Note: the PDK is modified. The flow below ran on IHP SG13G2 with a modified .lib file, in which the cells' delays, pin capacitances and power were randomly rescaled. The results are therefore not those of the original IHP SG13G2. The other PDK files (.lef, .gds, wire RC) are unchanged.

`config.mk`:
```
export PLATFORM = ihp-sg13g2
export DESIGN_NAME = addsub_seq
export DESIGN_NICKNAME = d
export VERILOG_FILES = /design/src/rtl/addsub_seq.sv
export SDC_FILE = /design/constraint.sdc
export NUM_CORES = 1
export LEC_CHECK = 0
export BUFFER_PORTS_ARGS = -buffer_cell sg13g2_buf_2
export CAP_MARGIN = 15
export CORE_MARGIN = 24
export CORE_UTILIZATION = 45
export DETAILED_ROUTE_END_ITERATION = 7
export LIB_FILES = /design/modified/sg13g2_stdcell_typ_1p20V_25C.lib
export PLACE_DENSITY = 0.79
export SLEW_MARGIN = 20
export SYNTH_ARGS = -nofsm -noshare
export SYNTH_HDL_FRONTEND = slang
export SYNTH_SLANG_ARGS = --single-unit
```
`constraint.sdc`:
```
create_clock -name clk -period 4.3 [get_ports clk]
set_input_delay 1.29 -clock clk [delete_from_list [all_inputs] [get_ports clk]]
set_output_delay 1.29 -clock clk [all_outputs]
set_load 0.02 [all_outputs]
```
`src/rtl/addsub_seq.sv`:
```
// Issue/capture stage in front of a ripple add/sub unit: registers A/B/SUB, waits SETTLE cycles, captures ans/cout/V.
// Optional sticky overflow flag is built only when ADDSUB_SEQ_STICKY_OVF_EN is defined.
module addsub_seq #(
  parameter int WIDTH  = 32,
  parameter int SETTLE = 8
) (
  input  logic             clk,
  input  logic             rst,
  input  logic             in_valid,
  output logic             in_ready,
  input  logic [WIDTH-1:0] in_a,
  input  logic [WIDTH-1:0] in_b,
  input  logic             in_sub,
  input  logic             in_acc,
  output logic [WIDTH-1:0] A,
  output logic [WIDTH-1:0] B,
  output logic             SUB,
  input  logic [WIDTH-1:0] ans,
  input  logic             cout,
  input  logic             V,
  output logic             out_valid,
  input  logic             out_ready,
  output logic [WIDTH-1:0] out_ans,
  output logic             out_cout,
  output logic             out_V,
  output logic             out_z,
  output logic             out_n,
  input  logic             clr_sticky,
  output logic             ovf_sticky
);

  typedef enum logic [1:0] {ST_IDLE, ST_WAIT, ST_HOLD} state_t;

  localparam logic [7:0] CNT_LAST = 8'(SETTLE - 1);

  state_t           state;
  state_t           state_nxt;
  logic [7:0]       cnt;
  logic [WIDTH-1:0] acc;
  logic             accept;
  logic             capture;

  assign accept  = (state == ST_IDLE) && in_valid;
  assign capture = (state == ST_WAIT) && (cnt == CNT_LAST);

  // NOTE: sequential state uses non-blocking (<=) so every flop samples pre-edge values.
  always_ff @(posedge clk or posedge rst) begin
    if (rst) state <= ST_IDLE;
    else     state <= state_nxt;
  end

  always_comb begin
    // NOTE: default assignment first so no path leaves state_nxt unassigned (no latch).
    state_nxt = state;
    case (state)
      ST_IDLE: if (in_valid)  state_nxt = ST_WAIT;
      ST_WAIT: if (capture)   state_nxt = ST_HOLD;
      ST_HOLD: if (out_ready) state_nxt = ST_IDLE;
      default:                state_nxt = ST_IDLE;
    endcase
  end

  // Handshake flags depend on state only; rst masks them while reset is held.
  always_comb begin
    in_ready  = !rst && (state == ST_IDLE);
    out_valid = !rst && (state == ST_HOLD);
  end

  // Operand drive: changes only on accept so the adder inputs stay stable while it settles.
  always_ff @(posedge clk or posedge rst) begin
    if (rst) begin
      A   <= '0;
      B   <= '0;
      SUB <= 1'b0;
    end else if (accept) begin
      A   <= in_acc ? acc : in_a;
      B   <= in_b;
      SUB <= in_sub;
    end
  end

  always_ff @(posedge clk or posedge rst) begin
    if (rst)                     cnt <= '0;
    else if (accept)             cnt <= '0;
    else if (state == ST_WAIT)   cnt <= cnt + 8'd1;
  end

  always_ff @(posedge clk or posedge rst) begin
    if (rst) begin
      out_ans  <= '0;
      out_cout <= 1'b0;
      out_V    <= 1'b0;
      out_z    <= 1'b0;
      out_n    <= 1'b0;
      acc      <= '0;
    end else if (capture) begin
      out_ans  <= ans;
      out_cout <= cout;
      out_V    <= V;
      out_z    <= (ans == '0);
      out_n    <= ans[WIDTH-1];
      acc      <= ans;
    end
  end

`ifdef ADDSUB_SEQ_STICKY_OVF_EN
  logic sticky_q;

  // A capture with V=1 takes priority over a simultaneous clear.
  always_ff @(posedge clk or posedge rst) begin
    if (rst)                 sticky_q <= 1'b0;
    else if (capture && V)   sticky_q <= 1'b1;
    else if (clr_sticky)     sticky_q <= 1'b0;
  end

  assign ovf_sticky = sticky_q;
`else
  logic unused_clr_sticky;

  assign unused_clr_sticky = clr_sticky;
  assign ovf_sticky        = 1'b0;
`endif

endmodule

```
`ihp-sg13g2_excerpts/config.mk`:
```
# From ihp-sg13g2/config.mk (excerpt)
# A value set with ?= is a default, which the design's own settings replace.
export DONT_USE_CELLS += \
sg13g2_lgcp_1 \
sg13g2_sighold \
sg13g2_slgcp_1 \
sg13g2_dfrbp_2
export MIN_ROUTING_LAYER    ?= Metal2
export MAX_ROUTING_LAYER    ?= Metal5
```
`ihp-sg13g2_excerpts/tech.lef`:
```
# From ihp-sg13g2/lef/sg13g2_tech.lef (excerpt)
LAYER Metal2
  TYPE ROUTING ;
  DIRECTION VERTICAL ;
  PITCH 0.48 ;
  WIDTH 0.20 ;
END Metal2
LAYER Metal3
  TYPE ROUTING ;
  DIRECTION HORIZONTAL ;
  PITCH 0.42 ;
  WIDTH 0.20 ;
END Metal3
LAYER Metal4
  TYPE ROUTING ;
  DIRECTION VERTICAL ;
  PITCH 0.48 ;
  WIDTH 0.20 ;
END Metal4
LAYER Metal5
  TYPE ROUTING ;
  DIRECTION HORIZONTAL ;
  PITCH 0.42 ;
  WIDTH 0.20 ;
END Metal5
# From ihp-sg13g2/lef/sg13g2_stdcell.lef (excerpt)
SITE CoreSite
  CLASS CORE ;
  SIZE 0.48 BY 3.78 ;
END CoreSite
```
`ihp-sg13g2_excerpts/setRC.tcl`:
```
# From ihp-sg13g2/setRC.tcl (excerpt)
# Resistance in kohm and capacitance in pF, per um of wire. Final timing uses extracted values instead.
set_layer_rc -layer Metal2 -resistance 2.53519E-03 -capacitance 1.69121E-04
set_layer_rc -layer Metal3 -resistance 1.54329E-03 -capacitance 1.82832E-04
set_layer_rc -layer Metal4 -resistance 6.31424E-04 -capacitance 1.66454E-04
set_layer_rc -layer Metal5 -resistance 6.84051E-04 -capacitance 8.57431E-05
set_wire_rc -signal -resistance 2.07259E-03 -capacitance 1.73072E-04
set_wire_rc -clock -resistance 2.48603E-03 -capacitance 1.44812E-04
```
`ihp-sg13g2_excerpts/modified/cells.lib`:
```
/* modified .lib (not the original values) */
/* Excerpt of the modified library that the flow read. It holds, for a selection of cell families,
   the type with the most instances after synthesis of the first run. Some cells of the worst setup
   path after synthesis of the first run are included. Delay tables are given for some arcs of that
   path, cut to the rows and columns near its slews and loads. The other tables are samples, cut to
   their first index points. Other cells, attributes and tables are omitted. */
/* /design/modified/sg13g2_stdcell_typ_1p20V_25C.lib (modified) */
library (sg13g2_stdcell_typ_1p20V_25C) {
  delay_model : table_lookup;
  capacitive_load_unit (1,pf);
  leakage_power_unit : "1pW";
  time_unit : "1ns";
  voltage_unit : "1V";
  nom_voltage : 1.2;
  power_lut_template (POWER_7x7ds1) {
    variable_1 : input_transition_time;
    variable_2 : total_output_net_capacitance;
  }
  lu_table_template (TIMING_DELAY_7x7ds1) {
    variable_1 : input_net_transition;
    variable_2 : total_output_net_capacitance;
  }
  power_lut_template (passive_POWER_7x1ds1) {
    variable_1 : input_transition_time;
  }
  cell (sg13g2_a21oi_1) {
    area : 9.072;
    cell_leakage_power : 57.2385;
    pin (Y) {
      direction : "output";
      function : "!((A1*A2)+B1)";
      timing () {
        related_pin : "A1";
        timing_sense : negative_unate;
        timing_type : combinational;
        cell_rise (TIMING_DELAY_7x7ds1) {
          index_1 ("0.0186, 0.0966, 0.174");
          index_2 ("0.001, 0.0234, 0.039");
          values ( \
            "0.0605142, 0.230527, 0.346669", \
            "0.0937157, 0.272399, 0.389089", \
            "0.11189, 0.307603, 0.425777" \
          );
        }
      }
      internal_power () {
        related_pin : "B1";
        rise_power (POWER_7x7ds1) {
          index_1 ("0.0186, 0.0966, 0.174");
          index_2 ("0.001, 0.0234, 0.039");
          values ( \
            "0.00277802, 0.0033323, 0.00328117", \
            "0.00270439, 0.00302401, 0.00308351", \
            "0.00289515, 0.00292918, 0.00300289" \
          );
        }
      }
    }
    pin (A1) {
      direction : "input";
      capacitance : 0.00262211;
    }
    pin (A2) {
      direction : "input";
      capacitance : 0.00265306;
    }
    pin (B1) {
      direction : "input";
      capacitance : 0.00250411;
    }
  }
  cell (sg13g2_and3_1) {
    area : 12.7008;
    cell_leakage_power : 98.2635;
    pin (X) {
      direction : "output";
      function : "(A*B*C)";
      timing () {
        related_pin : "A";
        timing_sense : positive_unate;
        timing_type : combinational;
        cell_rise (TIMING_DELAY_7x7ds1) {
          index_1 ("0.0186, 0.0966, 0.174");
          index_2 ("0.001, 0.0234");
          values ( \
            "0.0934964, 0.172128", \
            "0.126568, 0.205731", \
            "0.150643, 0.231402" \
          );
        }
      }
    }
    pin (A) {
      direction : "input";
      capacitance : 0.00235822;
    }
    pin (B) {
      direction : "input";
      capacitance : 0.0023384;
    }
    pin (C) {
      direction : "input";
      capacitance : 0.00234591;
    }
  }
  cell (sg13g2_buf_1) {
    area : 7.2576;
    cell_leakage_power : 54.0553;
    pin (X) {
      direction : "output";
      function : "A";
      timing () {
        related_pin : "A";
        timing_sense : positive_unate;
        timing_type : combinational;
        cell_rise (TIMING_DELAY_7x7ds1) {
          index_1 ("0.0186, 0.0966, 0.174");
          index_2 ("0.001, 0.0234, 0.039");
          values ( \
            "0.0800184, 0.185657, 0.255815", \
            "0.133589, 0.240257, 0.310529", \
            "0.167099, 0.274954, 0.345092" \
          );
        }
      }
    }
    pin (A) {
      direction : "input";
      capacitance : 0.00203705;
    }
  }
  cell (sg13g2_dfrbpq_1) {
    area : 48.9888;
    cell_leakage_power : 413.518;
    pin (Q) {
      direction : "output";
      function : "IQ";
      timing () {
        related_pin : "CLK";
        timing_sense : non_unate;
        timing_type : rising_edge;
        cell_rise (TIMING_DELAY_7x7ds1) {
          index_1 ("0.0186, 0.0966, 0.174");
          index_2 ("0.001, 0.0234");
          values ( \
            "0.162564, 0.230418", \
            "0.201638, 0.27009", \
            "0.228334, 0.29666" \
          );
        }
      }
    }
    pin (CLK) {
      direction : "input";
      capacitance : 0.00282507;
      internal_power () {
        rise_power (passive_POWER_7x1ds1) {
          index_1 ("0.0186, 0.0966, 0.174");
          values ( \
            "0.0113782, 0.0109803, 0.0110075" \
          );
        }
      }
    }
    pin (D) {
      direction : "input";
      capacitance : 0.00144801;
    }
    pin (RESET_B) {
      direction : "input";
      capacitance : 0.00518839;
    }
    ff (IQ,IQN) {
      clear : "RESET_B'";
      clocked_on : "CLK";
      next_state : "D";
    }
  }
  cell (sg13g2_inv_1) {
    area : 5.4432;
    cell_leakage_power : 31.5016;
    pin (Y) {
      direction : "output";
      function : "!(A)";
      timing () {
        related_pin : "A";
        timing_sense : negative_unate;
        timing_type : combinational;
        cell_rise (TIMING_DELAY_7x7ds1) {
          index_1 ("0.0186, 0.0966");
          index_2 ("0.001, 0.0234");
          values ( \
            "0.0304358, 0.125647", \
            "0.0589534, 0.188521" \
          );
        }
      }
    }
    pin (A) {
      direction : "input";
      capacitance : 0.00352696;
    }
  }
  cell (sg13g2_mux2_1) {
    area : 18.144;
    cell_leakage_power : 150.267;
    pin (X) {
      direction : "output";
      function : "(!S*A0)+(S*A1)";
      timing () {
        related_pin : "A0";
        timing_sense : positive_unate;
        timing_type : combinational;
        cell_rise (TIMING_DELAY_7x7ds1) {
          index_1 ("0.0186, 0.0966, 0.174");
          index_2 ("0.001, 0.0234");
          values ( \
            "0.122865, 0.232691", \
            "0.178094, 0.288438", \
            "0.215678, 0.327411" \
          );
        }
      }
      internal_power () {
        related_pin : "S";
        rise_power (POWER_7x7ds1) {
          index_1 ("0.0186, 0.0966, 0.174");
          index_2 ("0.001, 0.0234");
          values ( \
            "0.00726142, 0.0075659", \
            "0.00718834, 0.00747738", \
            "0.00716338, 0.00739578" \
          );
        }
      }
    }
    pin (A0) {
      direction : "input";
      capacitance : 0.00330885;
    }
    pin (A1) {
      direction : "input";
      capacitance : 0.00343269;
    }
    pin (S) {
      direction : "input";
      capacitance : 0.00600987;
    }
  }
  cell (sg13g2_nand4_1) {
    area : 10.8864;
    cell_leakage_power : 58.606;
    pin (Y) {
      direction : "output";
      function : "!(A*B*C*D)";
      timing () {
        related_pin : "A";
        timing_sense : negative_unate;
        timing_type : combinational;
        cell_rise (TIMING_DELAY_7x7ds1) {
          index_1 ("0.0186, 0.0966");
          index_2 ("0.001, 0.0234, 0.039");
          values ( \
            "0.0318876, 0.10618, 0.156767", \
            "0.0614546, 0.156778, 0.208892" \
          );
        }
      }
    }
    pin (A) {
      direction : "input";
      capacitance : 0.00289974;
    }
    pin (B) {
      direction : "input";
      capacitance : 0.00304044;
    }
    pin (C) {
      direction : "input";
      capacitance : 0.00305936;
    }
    pin (D) {
      direction : "input";
      capacitance : 0.00302933;
    }
  }
  cell (sg13g2_nor2_1) {
    area : 7.2576;
    cell_leakage_power : 30.6817;
    pin (Y) {
      direction : "output";
      function : "!(A+B)";
    }
    pin (A) {
      direction : "input";
      capacitance : 0.00322312;
    }
    pin (B) {
      direction : "input";
      capacitance : 0.0030942;
    }
  }
  cell (sg13g2_nor3_1) {
    area : 9.072;
    pin (Y) {
      direction : "output";
      function : "!(A+B+C)";
      timing () {
        related_pin : "C";
        timing_sense : negative_unate;
        timing_type : combinational;
        cell_rise (TIMING_DELAY_7x7ds1) {
          index_1 ("0.0186, 0.0966");
          index_2 ("0.001, 0.0234");
          values ( \
            "0.0928993, 0.432476", \
            "0.135078, 0.482191" \
          );
        }
      }
    }
    pin (A) {
      direction : "input";
      capacitance : 0.00319164;
    }
    pin (B) {
      direction : "input";
      capacitance : 0.0032036;
    }
    pin (C) {
      direction : "input";
      capacitance : 0.00307269;
    }
  }
  cell (sg13g2_o21ai_1) {
    area : 9.072;
    cell_leakage_power : 56.988;
    pin (Y) {
      direction : "output";
      function : "!((A1+A2)*B1)";
      timing () {
        related_pin : "A1";
        timing_sense : negative_unate;
        timing_type : combinational;
        cell_rise (TIMING_DELAY_7x7ds1) {
          index_1 ("0.0186, 0.0966");
          index_2 ("0.001, 0.0234");
          values ( \
            "0.114967, 0.384638", \
            "0.163999, 0.440375" \
          );
        }
      }
    }
    pin (A1) {
      direction : "input";
      capacitance : 0.00411329;
    }
    pin (A2) {
      direction : "input";
      capacitance : 0.00407553;
    }
    pin (B1) {
      direction : "input";
      capacitance : 0.00391575;
    }
  }
  cell (sg13g2_or4_1) {
    area : 14.5152;
    cell_leakage_power : 45.9203;
    pin (X) {
      direction : "output";
      function : "(A+B+C+D)";
      timing () {
        related_pin : "A";
        timing_sense : positive_unate;
        timing_type : combinational;
        cell_rise (TIMING_DELAY_7x7ds1) {
          index_1 ("0.0186, 0.0966, 0.174");
          index_2 ("0.001, 0.0234, 0.039");
          values ( \
            "0.0965965, 0.196183, 0.259368", \
            "0.158201, 0.257569, 0.320775", \
            "0.200771, 0.301904, 0.36488" \
          );
        }
      }
    }
    pin (A) {
      direction : "input";
      capacitance : 0.00258785;
    }
    pin (B) {
      direction : "input";
      capacitance : 0.00249715;
    }
    pin (C) {
      direction : "input";
      capacitance : 0.00246439;
    }
    pin (D) {
      direction : "input";
      capacitance : 0.00238229;
    }
  }
  cell (sg13g2_tielo) {
    area : 7.2576;
    cell_leakage_power : 23.1392;
    pin (L_LO) {
      direction : "output";
      function : "0";
    }
  }
  cell (sg13g2_xor2_1) {
    area : 14.5152;
    cell_leakage_power : 103.498;
    pin (X) {
      direction : "output";
      function : "(A^B)";
      timing () {
        related_pin : "A";
        timing_sense : non_unate;
        timing_type : combinational;
        cell_rise (TIMING_DELAY_7x7ds1) {
          index_1 ("0.0186, 0.0966");
          index_2 ("0.001, 0.0234, 0.039");
          values ( \
            "0.0863275, 0.28028, 0.413119", \
            "0.128389, 0.328937, 0.462208" \
          );
        }
      }
    }
    pin (A) {
      direction : "input";
      capacitance : 0.00706668;
    }
    pin (B) {
      direction : "input";
      capacitance : 0.0063168;
    }
  }
}
```
# results with the modified .lib
The excerpt's cells in the synthesized netlist of the first run
cells by type
  cell              number  area of all instances (µm²)
  dfrbpq_1          110     5388.8
  mux2_1            70      1270.1
  a21oi_1           64      580.6
  nor2_1            41      297.6
  buf_1             18      130.6
  inv_1             5       27.2
  xor2_1            4       58.1
  nand4_1           4       43.5
  nor3_1            3       27.2
  and3_1            2       25.4
  or4_1             1       14.5
  o21ai_1           1       9.1
  tielo             1       7.3
  other types (14)  60      754.7
  total             384     8634.7

Worst setup path after synthesis of the first run, arc by arc
No wires, ideal clock.

launch
  path kind = input to output
  arrival at the input port = 1.2900 ns

arc by arc
  cell    timing arc  edge in and out  input slew (ns)  load (pF)  arc delay (ns)
  nor3_1  C to Y      fall to rise     0.0000           0.0200     0.3694

end of the path
  data arrival time = 1.6594 ns
  required time = 3.0100 ns
  setup slack = 1.3506 ns

# results with the modified .lib
==> results.cfg, run 1 <==
[final_layout]
final_common_cell = buf_2
instances_no_fill = 633
final_cell_mix = 212 x buf_2, 110 x dfrbpq_1, 70 x mux2_1
area_growth_pct = 26.9
filler_cell_count = 924
antenna_cells = 0
drive_above_1_share = 0.376
nets = 738

[cts]
clk_path_buf_depth = 2
clkTransAtPathRegs_ns = 0.07
numCtsBuffers = 17
cts_tree = built
cts_num_sinks = 110
insertion_delay_ns = 0.55
holdBufCountCts = 0
cts_root_buf = buf_4
cts_max_level = 4
cts_setup_buffers = 0
cts_resized = 0

[die]
core_area_um2 = 18300
row_count = 35
die_y_um = 187
dieWidth_um = 187
die_area_um2 = 34800
well_tap_count = 0
io_pins = 209
initial_utilization = 0.472

[yosys]
muxShareOfSynthArea = 0.149
synth_area_um2 = 8630
synth_nets = 489
synth_xor_area_frac = 0.00672
synth.avg_cell_area_um2 = 22.5
synth_comb_area_leader = multiplexers
ys_types = 27
yosys_warnings = 1
ys_ff_latch = 110
synth_area_leaders = dfrbpq_1 62%, mux2_1 15%, a21oi_1 6.7%
yosys.area_share.simple = 0.103
synth_top_area_frac = 0.624
yosysSeqAreaShare = 0.624
yosysTopAreaCell = dfrbpq_1
netlist_instances = 384
synth_compound_area_frac = 0.0723

[critical_path]
critPathTopFamily = buffers and inverters
required_ns = 3.01
reg2reg_to = out_ans[8]$_DFFE_PP0P_
cp.arrival_ns = 1.85
r2r_start = state[0]$_DFFE_PP0P_
crit_type = input port to output pin
rrSetupSlack_ns = 1.80
endpoint_kind = output pin
cp_common_cell = buf_2
path_cells = buf_2 > nor3_1 > buf_2
rr_worst_depth = 5
cpPeakStageDelay_ns = 0.26
crit_fanout = 3
crit_buf_inv = 2
critPathSlowestCell = buf_2
start_kind = input port

[global_route]
grt_pass1_wl_mm = 30.1
grt_usage = 0.0787
gr-total-overflow = 0
grt_max_degree = 17
antenna_found_initial = 0
first_global_vias = 4027

[sta]
drv_fanout = 1
min_period_ns = 3.14
setup_viol = 0
slew_headroom = 0.733
drv_slew = 0
max_freq_mhz = 319
finalHoldViolCount = 0
skew_ns = 0.00392
period_share = 0.729
tns_ns = 0
worst_slew_pin_slew_ns = 0.669
rsz0062_at_grt = false

[drt]
via_per_inst = 5.71
wl_per_cell_um = 32.5
drt-initial-drc-count = 183
ant_nets = 0
drc = 0
drtPass1Iterations = 4
wirelength_mm = 20.6
vias = 3612

[placement]
gp_congestion = 0.590
hpwlAfterDp_mm = 17.4
dpl.cell_count = 614
port_buffers = 206

[power]
p_leak_nw = 248
cellPowerDensity_nw_per_um2 = 378
power_mw = 4.14
vdd_drop_max_mv = 3.33

[run]
cap_viol_max_count = 0

[worst_hold_path]
whs_path_depth = 2
hp-start = A[22]$_DFFE_PP0P_
holdPathEnd = A[22]$_DFFE_PP0P_
hold_class = flip-flop to flip-flop

[status]
status = finished, violations left
violations = fanout limit
sequential cells by signal, summed over array words and instances, names as in the netlist:
signal    flops
cnt           8
out_cout      1
out_ans      32
out_V         1
B            32
state         2
out_z         1
A            32
SUB           1
power breakdown:
part	switching, mW	total (mW)	internal (mW)
clock network	0.231	0.613	0.382
logic	0.628	1.23	0.602
registers	0.199	2.30	2.10
cell type report:
cell class,instances,area [µm²],share of cell area
flip-flops and latches,110,5390,0.492
multi-input cells,243,2860,0.261
repair buffers,255,2250,0.206
clock buffers,19,421,0.0384
inverters,5,29.0,0.00265
tie cells,1,7.26,0.000662
cells by family after synthesis:
group | after synthesis
flip-flops | 110
AND/OR/NAND/NOR | 100
multiplexers | 71
AO/OA/AOI/OAI | 68
buffers and inverters | 30
XOR/XNOR | 4
other | 1
through the flow:
step | setup slack (ns) | util | instance area (µm²) | hold WS [ns]
after global routing | 1.11 | 0.599 | 11000 | 0.398
after floorplan | 1.34 | - | 8640 | 0.378
after detailed placement | 0.995 | 0.576 | 10500 | 0.364
after CTS | 1.17 | 0.599 | 11000 | 0.386
after global placement | 1.06 | 0.576 | 10500 | 0.357
final | 1.16 | 0.599 | 11000 | 0.384
how the worst max path moves through the flow:
stage	from	endpoint	slack [ns]	cells after the start
after global routing	rst	in_ready	1.11	3
after detailed placement	in_valid	B[28]$_DFFE_PP0P_	0.99	6
after CTS	rst	in_ready	1.17	3
after floorplan	rst	A[0]$_DFFE_PP0P_	1.34	1
final	rst	in_ready	1.16	3
after global placement	in_valid	A[13]$_DFFE_PP0P_	1.06	8
worst register-to-register path, stage delays in order, from the launching register on:
cell      delay [ns]
dfrbpq_1        0.29
nor2b_2         0.38
nand2_2         0.14
nor3_2          0.61
buf_1           0.59
mux2_1          0.39
cell usage after synthesis:
master and number:
buf_16 4, buf_2 2, or4_1 1, nor3_2 2
nand4_1 4, mux2_2 1, nor3_1 3, or2_1 1
mux2_1 70, tielo 1, nand2_1 1, dfrbpq_1 110
xor2_1 4, a22oi_1 2, nand3_1 2, nor2_1 41
inv_1 5, a21o_1 1, and3_1 2, nor2b_2 1
o21ai_1 1, nand2_2 1, buf_8 1, nor2b_1 33
nor4_1 8, a21oi_1 64, buf_1 18
routing by layer:
metal,wire length (µm),up-vias,track usage
Metal5,0,-,0
Metal4,138,0,0
Metal3,10400,39,0.142
Metal2,10000,1660,0.176
Metal1,-,1913,-
Note: power is estimated with default switching activity, not from simulation.
==> run 2: changes to the inputs <==
--- a/config.mk
+++ b/config.mk
@@ -5,13 +5,14 @@
 export SDC_FILE = /design/constraint.sdc
 export NUM_CORES = 1
 export LEC_CHECK = 0
+export ABC_AREA = 1
 export BUFFER_PORTS_ARGS = -buffer_cell sg13g2_buf_2
 export CAP_MARGIN = 15
 export CORE_MARGIN = 24
-export CORE_UTILIZATION = 45
+export CORE_UTILIZATION = 50
 export DETAILED_ROUTE_END_ITERATION = 7
 export LIB_FILES = /design/modified/sg13g2_stdcell_typ_1p20V_25C.lib
-export PLACE_DENSITY = 0.79
+export PLACE_DENSITY = 0.82
 export SLEW_MARGIN = 20
 export SYNTH_ARGS = -nofsm -noshare
 export SYNTH_HDL_FRONTEND = slang
==> constraint.sdc (replaced) <==
create_clock -name clk -period 3.1 [get_ports clk]
set_input_delay 0.93 -clock clk [delete_from_list [all_inputs] [get_ports clk]]
set_output_delay 0.93 -clock clk [all_outputs]
set_load 0.02 [all_outputs]
# results with the modified .lib
==> run 2 against run 1 <==
  * The run still ends with fanout limit unresolved
  * Synthesized cell count rose by 27%
  * Count of clock-buffer cells in the layout stayed put
  * Combinational power grew 49%
  * Utilization is 6.1 points higher
  * Die area fell by 5.1%
  * Critical path depth stayed put
  * Clock skew about the same
  * Hold slack got worse by 0.026 ns
  * Non-clock buffer count is 15 higher
  * Clock power up 40%
  * Wire length increased by 2.9%
  * Via count is 14% higher
==> results.cfg, run 2 <==
[cts]
holdBufCountCts = 0
cts_num_sinks = 110
numCtsBuffers = 17
cts_setup_buffers = 0
cts_max_level = 4
cts_root_buf = buf_4
cts_resized = 0
cts_tree = built
clk_path_buf_depth = 2
insertion_delay_ns = 0.56
clkTransAtPathRegs_ns = 0.07

[critical_path]
endpoint_kind = output pin
cp.arrival_ns = 1.45
crit_type = input port to output pin
crit_fanout = 3
r2r_start = state[1]$_DFFE_PP0P_
required_ns = 2.17
crit_end = in_ready
rrSetupSlack_ns = 1.02
reg2reg_to = out_ans[28]$_DFFE_PP0P_
cp-startpoint = rst
start_kind = input port
rr_worst_depth = 9

[die]
row_count = 34
well_tap_count = 0
initial_utilization = 0.521
core_area_um2 = 17100
die_y_um = 182
die_area_um2 = 33000
io_pins = 209
dieWidth_um = 182

[sta]
slew_headroom = 0.841
period_share = 0.766
finalHoldViolCount = 0
tns_ns = 0
drv_fanout = 1
worst_slew_pin_slew_ns = 0.398
max_freq_mhz = 421
drv_slew = 0
skew_ns = 0.00423
rsz0062_at_grt = false
min_period_ns = 2.38
setup_viol = 0

[yosys]
ys_ff_latch = 110
netlist_instances = 488
ys_types = 24
synth_area_leaders = dfrbpq_1 60%, mux2_1 6.7%, o21ai_1 6.6%
yosysTopAreaCell = dfrbpq_1
synth_top_area_frac = 0.603
synth.avg_cell_area_um2 = 18.3
yosys_warnings = 1
synth_flop_cell = dfrbpq_1
synth_nets = 593
synth.most_common_cell = dfrbpq_1
yosysSeqAreaShare = 0.603
synthTopCellsByCount = 110 x dfrbpq_1, 65 x o21ai_1, 59 x nor2_1
synth_area_um2 = 8940

[power]
netSwitchingPower_mw = 1.55
p_sw_frac = 0.268
cellPowerDensity_nw_per_um2 = 510
combinationalPowerShare = 0.316
internal_power_mw = 4.23
p_leak_nw = 208
p_seq_frac = 0.535
p_clk_frac = 0.148
vdd_drop_max_mv = 4.97

[global_route]
grt_usage = 0.0857
grt_pass1_wl_mm = 31.3
antenna_found_initial = 0
gr-total-overflow = 0
first_global_vias = 4208
grt_max_degree = 17

[final_layout]
area_growth_pct = 26.7
final_common_cell = buf_2
antenna_cells = 0
nets = 853
drive_above_1_share = 0.328
final_cell_mix = 210 x buf_2, 110 x dfrbpq_1, 65 x o21ai_1
reg_top3 = A (32), B (32), out_ans (32)
fin_area_um2 = 11300

[placement]
hpwlAfterDp_mm = 17.9
gp_congestion = 0.581
port_buffers = 206
placed_cell_area_um2 = 10900

[drt]
wl_per_cell_um = 28.3
via_per_inst = 5.50
drt-initial-drc-count = 216
wirelength_mm = 21.2
routed-wl-metal3_mm = 8.64
vias = 4112
drtPass1Iterations = 4
ant_nets = 0
drc = 0
wl_metal2_mm = 12.1
metal4WireLength_um = 481

[status]
status = finished, violations left
violations = fanout limit

[run]
cap_viol_max_count = 0

[worst_hold_path]
hold_class = flip-flop to flip-flop
[run 2: changes by cell type in the layout (fill, tap and decap cells not counted), moves of 9 or more]
| cell | delta |
|---|---|
| mux2_1 | -37 |
| a21oi_2 | +9 |
| a21oi_1 | -33 |
| buf_1 | +18 |
| inv_1 | +38 |
| o21ai_1 | +64 |
| nand2b_1 | +34 |
| nand2_1 | +51 |
| nor2b_1 | -32 |
| nor2_1 | +18 |
[run 2: cell families (layout without fill, tap and decap cells)]
| kind of cell | Yosys count | count (layout) | share of synthesized area |
|---|---|---|---|
| buf+inv | 73 | 333 | 0.0698 |
| compound gates | 105 | 105 | 0.112 |
| mux | 33 | 33 | 0.0670 |
| flops | 110 | 110 | 0.603 |
| other cells | 1 | 1 | 0.000812 |
| simple gates | 166 | 166 | 0.148 |
[run 2: layout make-up]
| class | instances | area (µm²) |
|---|---|---|
| tie | 1 | 7.26 |
| clock buffer | 19 | 421 |
| timing repair buffer | 270 | 2340 |
| fill | 858 | 5820 |
| multi-input combinational | 304 | 2920 |
| sequential | 110 | 5390 |
| inverter | 44 | 247 |
[run 2: critical path, stage by stage]
cell and delay, ns:
buf_2 0.12, nor3_1 0.16, buf_2 0.24
[run 2: worst min path at each step]
stage	from	end	slack, ns	depth (start not counted)
after CTS	A[3]$_DFFE_PP0P_	A[3]$_DFFE_PP0P_	0.36	2
after global routing	A[29]$_DFFE_PP0P_	A[29]$_DFFE_PP0P_	0.38	2
after detailed placement	A[3]$_DFFE_PP0P_	A[3]$_DFFE_PP0P_	0.34	2
after global placement	A[26]$_DFFE_PP0P_	A[26]$_DFFE_PP0P_	0.33	2
final	A[3]$_DFFE_PP0P_	A[3]$_DFFE_PP0P_	0.36	2
after floorplan	cnt[0]$_DFFE_PP0P_	cnt[0]$_DFFE_PP0P_	0.32	1
[run 2: layer usage]
layer   GRT usage  part of all wire
Metal3      0.122              0.41
Metal2      0.233              0.57
Metal4          0             0.023
Metal5          0           0.00061
[run 2: power by group through the flow]
stage / combinational [mW] / clock [mW] / sequential, mW
after CTS: 1.86 / 0.872 / 3.10
after global routing: 1.98 / 0.929 / 3.15
after detailed placement: 1.85 / 0 / 3.14
final: 1.83 / 0.857 / 3.09
after floorplan: 0.744 / 0 / 3.44
after global placement: 1.81 / 0 / 3.11
[run 2: per-stage QoR]
stage	utilization	hold slack [ns]	setup WS [ns]	total power, mW	instances
4_1_cts	0.660	0.357	0.720	5.83	748
2_1_floorplan	-	0.324	0.500	4.18	488
3_3_place_gp	0.636	0.332	0.653	4.92	729
3_5_place_dp	0.636	0.336	0.571	4.99	729
6_report	0.660	0.357	0.725	5.78	748
5_1_grt	0.660	0.383	0.666	6.07	748
==> run 3: changes to the inputs <==
--- a/config.mk
+++ b/config.mk
@@ -9,10 +9,10 @@
 export BUFFER_PORTS_ARGS = -buffer_cell sg13g2_buf_2
 export CAP_MARGIN = 15
 export CORE_MARGIN = 24
-export CORE_UTILIZATION = 50
+export CORE_UTILIZATION = 45
 export DETAILED_ROUTE_END_ITERATION = 7
 export LIB_FILES = /design/modified/sg13g2_stdcell_typ_1p20V_25C.lib
-export PLACE_DENSITY = 0.82
+export PLACE_DENSITY = 0.78
 export SLEW_MARGIN = 20
 export SYNTH_ARGS = -nofsm -noshare
 export SYNTH_HDL_FRONTEND = slang
==> constraint.sdc (replaced) <==
create_clock -name clk -period 2.1 [get_ports clk]
set_input_delay 0.63 -clock clk [delete_from_list [all_inputs] [get_ports clk]]
set_output_delay 0.63 -clock clk [all_outputs]
set_load 0.02 [all_outputs]
# results with the modified .lib
==> run 3 against run 2 <==
  * Highest routed layer is now Metal4
  * Sequential power rose by 49%
  * First-iteration DRC count rose by 22%
  * Count of clock-buffer cells in the layout did not move
  * Sequential share of layout area fell by 2.9 points
  * Non-clock buffer count rose by 16
  * Critical endpoint is now out_ans[1]$_DFFE_PP0P_
  * Via count rose by 2.5%
  * Combinational power rose by 58%
  * Flip-flop and latch count did not move
  * The run still ends with fanout limit unresolved
  * Final cell count rose by 2.1%
==> results.cfg, run 3 (same netlist as run 2, synthesis figures left out) <==
[status]
status = finished, violations left
violations = fanout limit

[final_layout]
area_growth_pct = 34.8
final_cell_mix = 214 x buf_2, 110 x dfrbpq_1, 65 x o21ai_1
nets = 869
reg_top3 = A (32), B (32), out_ans (32)
regArea_um2 = 5390
final_common_cell = buf_2
drive_above_1_share = 0.346
filler_cell_count = 937
final_core_util = 0.630
instances_no_fill = 764
multi_input_area_um2 = 2920
antenna_cells = 0

[placement]
dpl.cell_count = 741
gp_congestion = 0.594
dpl_worst_slack_ns = -0.0772
port_buffers = 206
hpwlAfterDp_mm = 18.7

[drt]
metal4WireLength_um = 567
wl_per_cell_um = 28.9
drt-initial-drc-count = 264
drtPass1Iterations = 4
wl_metal2_mm = 12.8
ant_nets = 0
vias = 4215
routed-wl-metal3_mm = 8.69
drc = 0
wirelength_mm = 22.1
via_per_inst = 5.52

[critical_path]
crit_type = flip-flop to flip-flop
required_ns = 2.44
cp.arrival_ns = 2.20
crit_fanout = 8
endpoint_kind = flip-flop
start_kind = flip-flop

[global_route]
antenna_found_initial = 0
grt_usage = 0.0816
grt_max_degree = 17
gr-total-overflow = 0
first_global_vias = 4238
grt_pass1_wl_mm = 32.4

[sta]
min_period_ns = 1.85
slew_headroom = 0.855
setup_viol = 0
setup_slack_ns = 0.247
finalHoldViolCount = 0
period_share = 0.883
skew_ns = 0.00342
max_freq_mhz = 540
drv_slew = 0
drv_fanout = 1
worst_slew_pin_slew_ns = 0.365
hold_slack_ns = 0.342
rsz0062_at_grt = false

[cts]
insertion_delay_ns = 0.48
cts_resized = 0
numCtsBuffers = 17
cts_root_buf = buf_8
cts_tree = built
holdBufCountCts = 0
cts_num_sinks = 110
clkTransAtPathRegs_ns = 0.05
cts_max_level = 4
clk_path_buf_depth = 2
cts_setup_buffers = 0

[power]
vdd_drop_max_mv = 16.9
power_mw = 9.54
cellPowerDensity_nw_per_um2 = 791
p_leak_nw = 254

[run]
cap_viol_max_count = 0

[die]
die_y_um = 189
dieWidth_um = 189
well_tap_count = 0
row_count = 36
die_area_um2 = 35700
core_area_um2 = 19100
initial_utilization = 0.467
io_pins = 209

[worst_hold_path]
hold_class = flip-flop to flip-flop
## run 3: cell types whose count changed in the layout (fill, tap and decap cells not counted), sizes merged
cell / previous run / this run
buf: 289 / 305
## run 3: area by class of cell
type,instances,share of cell area
multi-input combinational,304,0.242
timing repair buffer,286,0.225
clock buffer,19,0.0646
inverter,44,0.0208
tie,1,0.000602
sequential,110,0.447
## run 3: metal layers
| layer | vias to the layer above | GRT usage | share of wire |
|---|---|---|---|
| Metal1 | 2224 | - | - |
| Metal2 | 1921 | 0.222 | 0.58 |
| Metal3 | 70 | 0.115 | 0.39 |
| Metal4 | 0 | 0.000990 | 0.026 |
| Metal5 | - | 0 | 0 |
## run 3: power breakdown
part,internal (mW),switching (mW)
sequential,4.22,0.372
clock,1.51,0.557
combinational,1.39,1.50
total,7.12,2.43
## run 3: final timing paths
kind,from,to,slack [ns],cells after the start
min in group asynchronous,rst,B[15]$_DFFE_PP0P_,0.69,3
worst max-delay path,state[1]$_DFFE_PP0P_,out_ans[1]$_DFFE_PP0P_,0.25,9
worst min register to register,out_z$_DFFE_PP0P_,out_z$_DFFE_PP0P_,0.34,2
worst min-delay path,out_z$_DFFE_PP0P_,out_z$_DFFE_PP0P_,0.34,2
worst max register to register,state[1]$_DFFE_PP0P_,out_ans[1]$_DFFE_PP0P_,0.25,9
max in group asynchronous,rst,out_ans[1]$_DFFE_PP0P_,0.94,4
## run 3: through the flow
step	cell area [µm²]	TNS, ns
finish	12100	0
global route	12100	0
CTS	12000	0
detailed placement	11200	-0.0918
global placement	11200	0
floorplan	8950	0
## run 3: critical path, stage by stage (launching register included)
cell and delay (ns):
dfrbpq_1 0.24, inv_4 0.06, nand2_2 0.08, nor2_2 0.23, nand2_2 0.13, nor2_2 0.21
buf_2 0.25, buf_1 0.28, nor2_1 0.11, a21oi_1 0.11
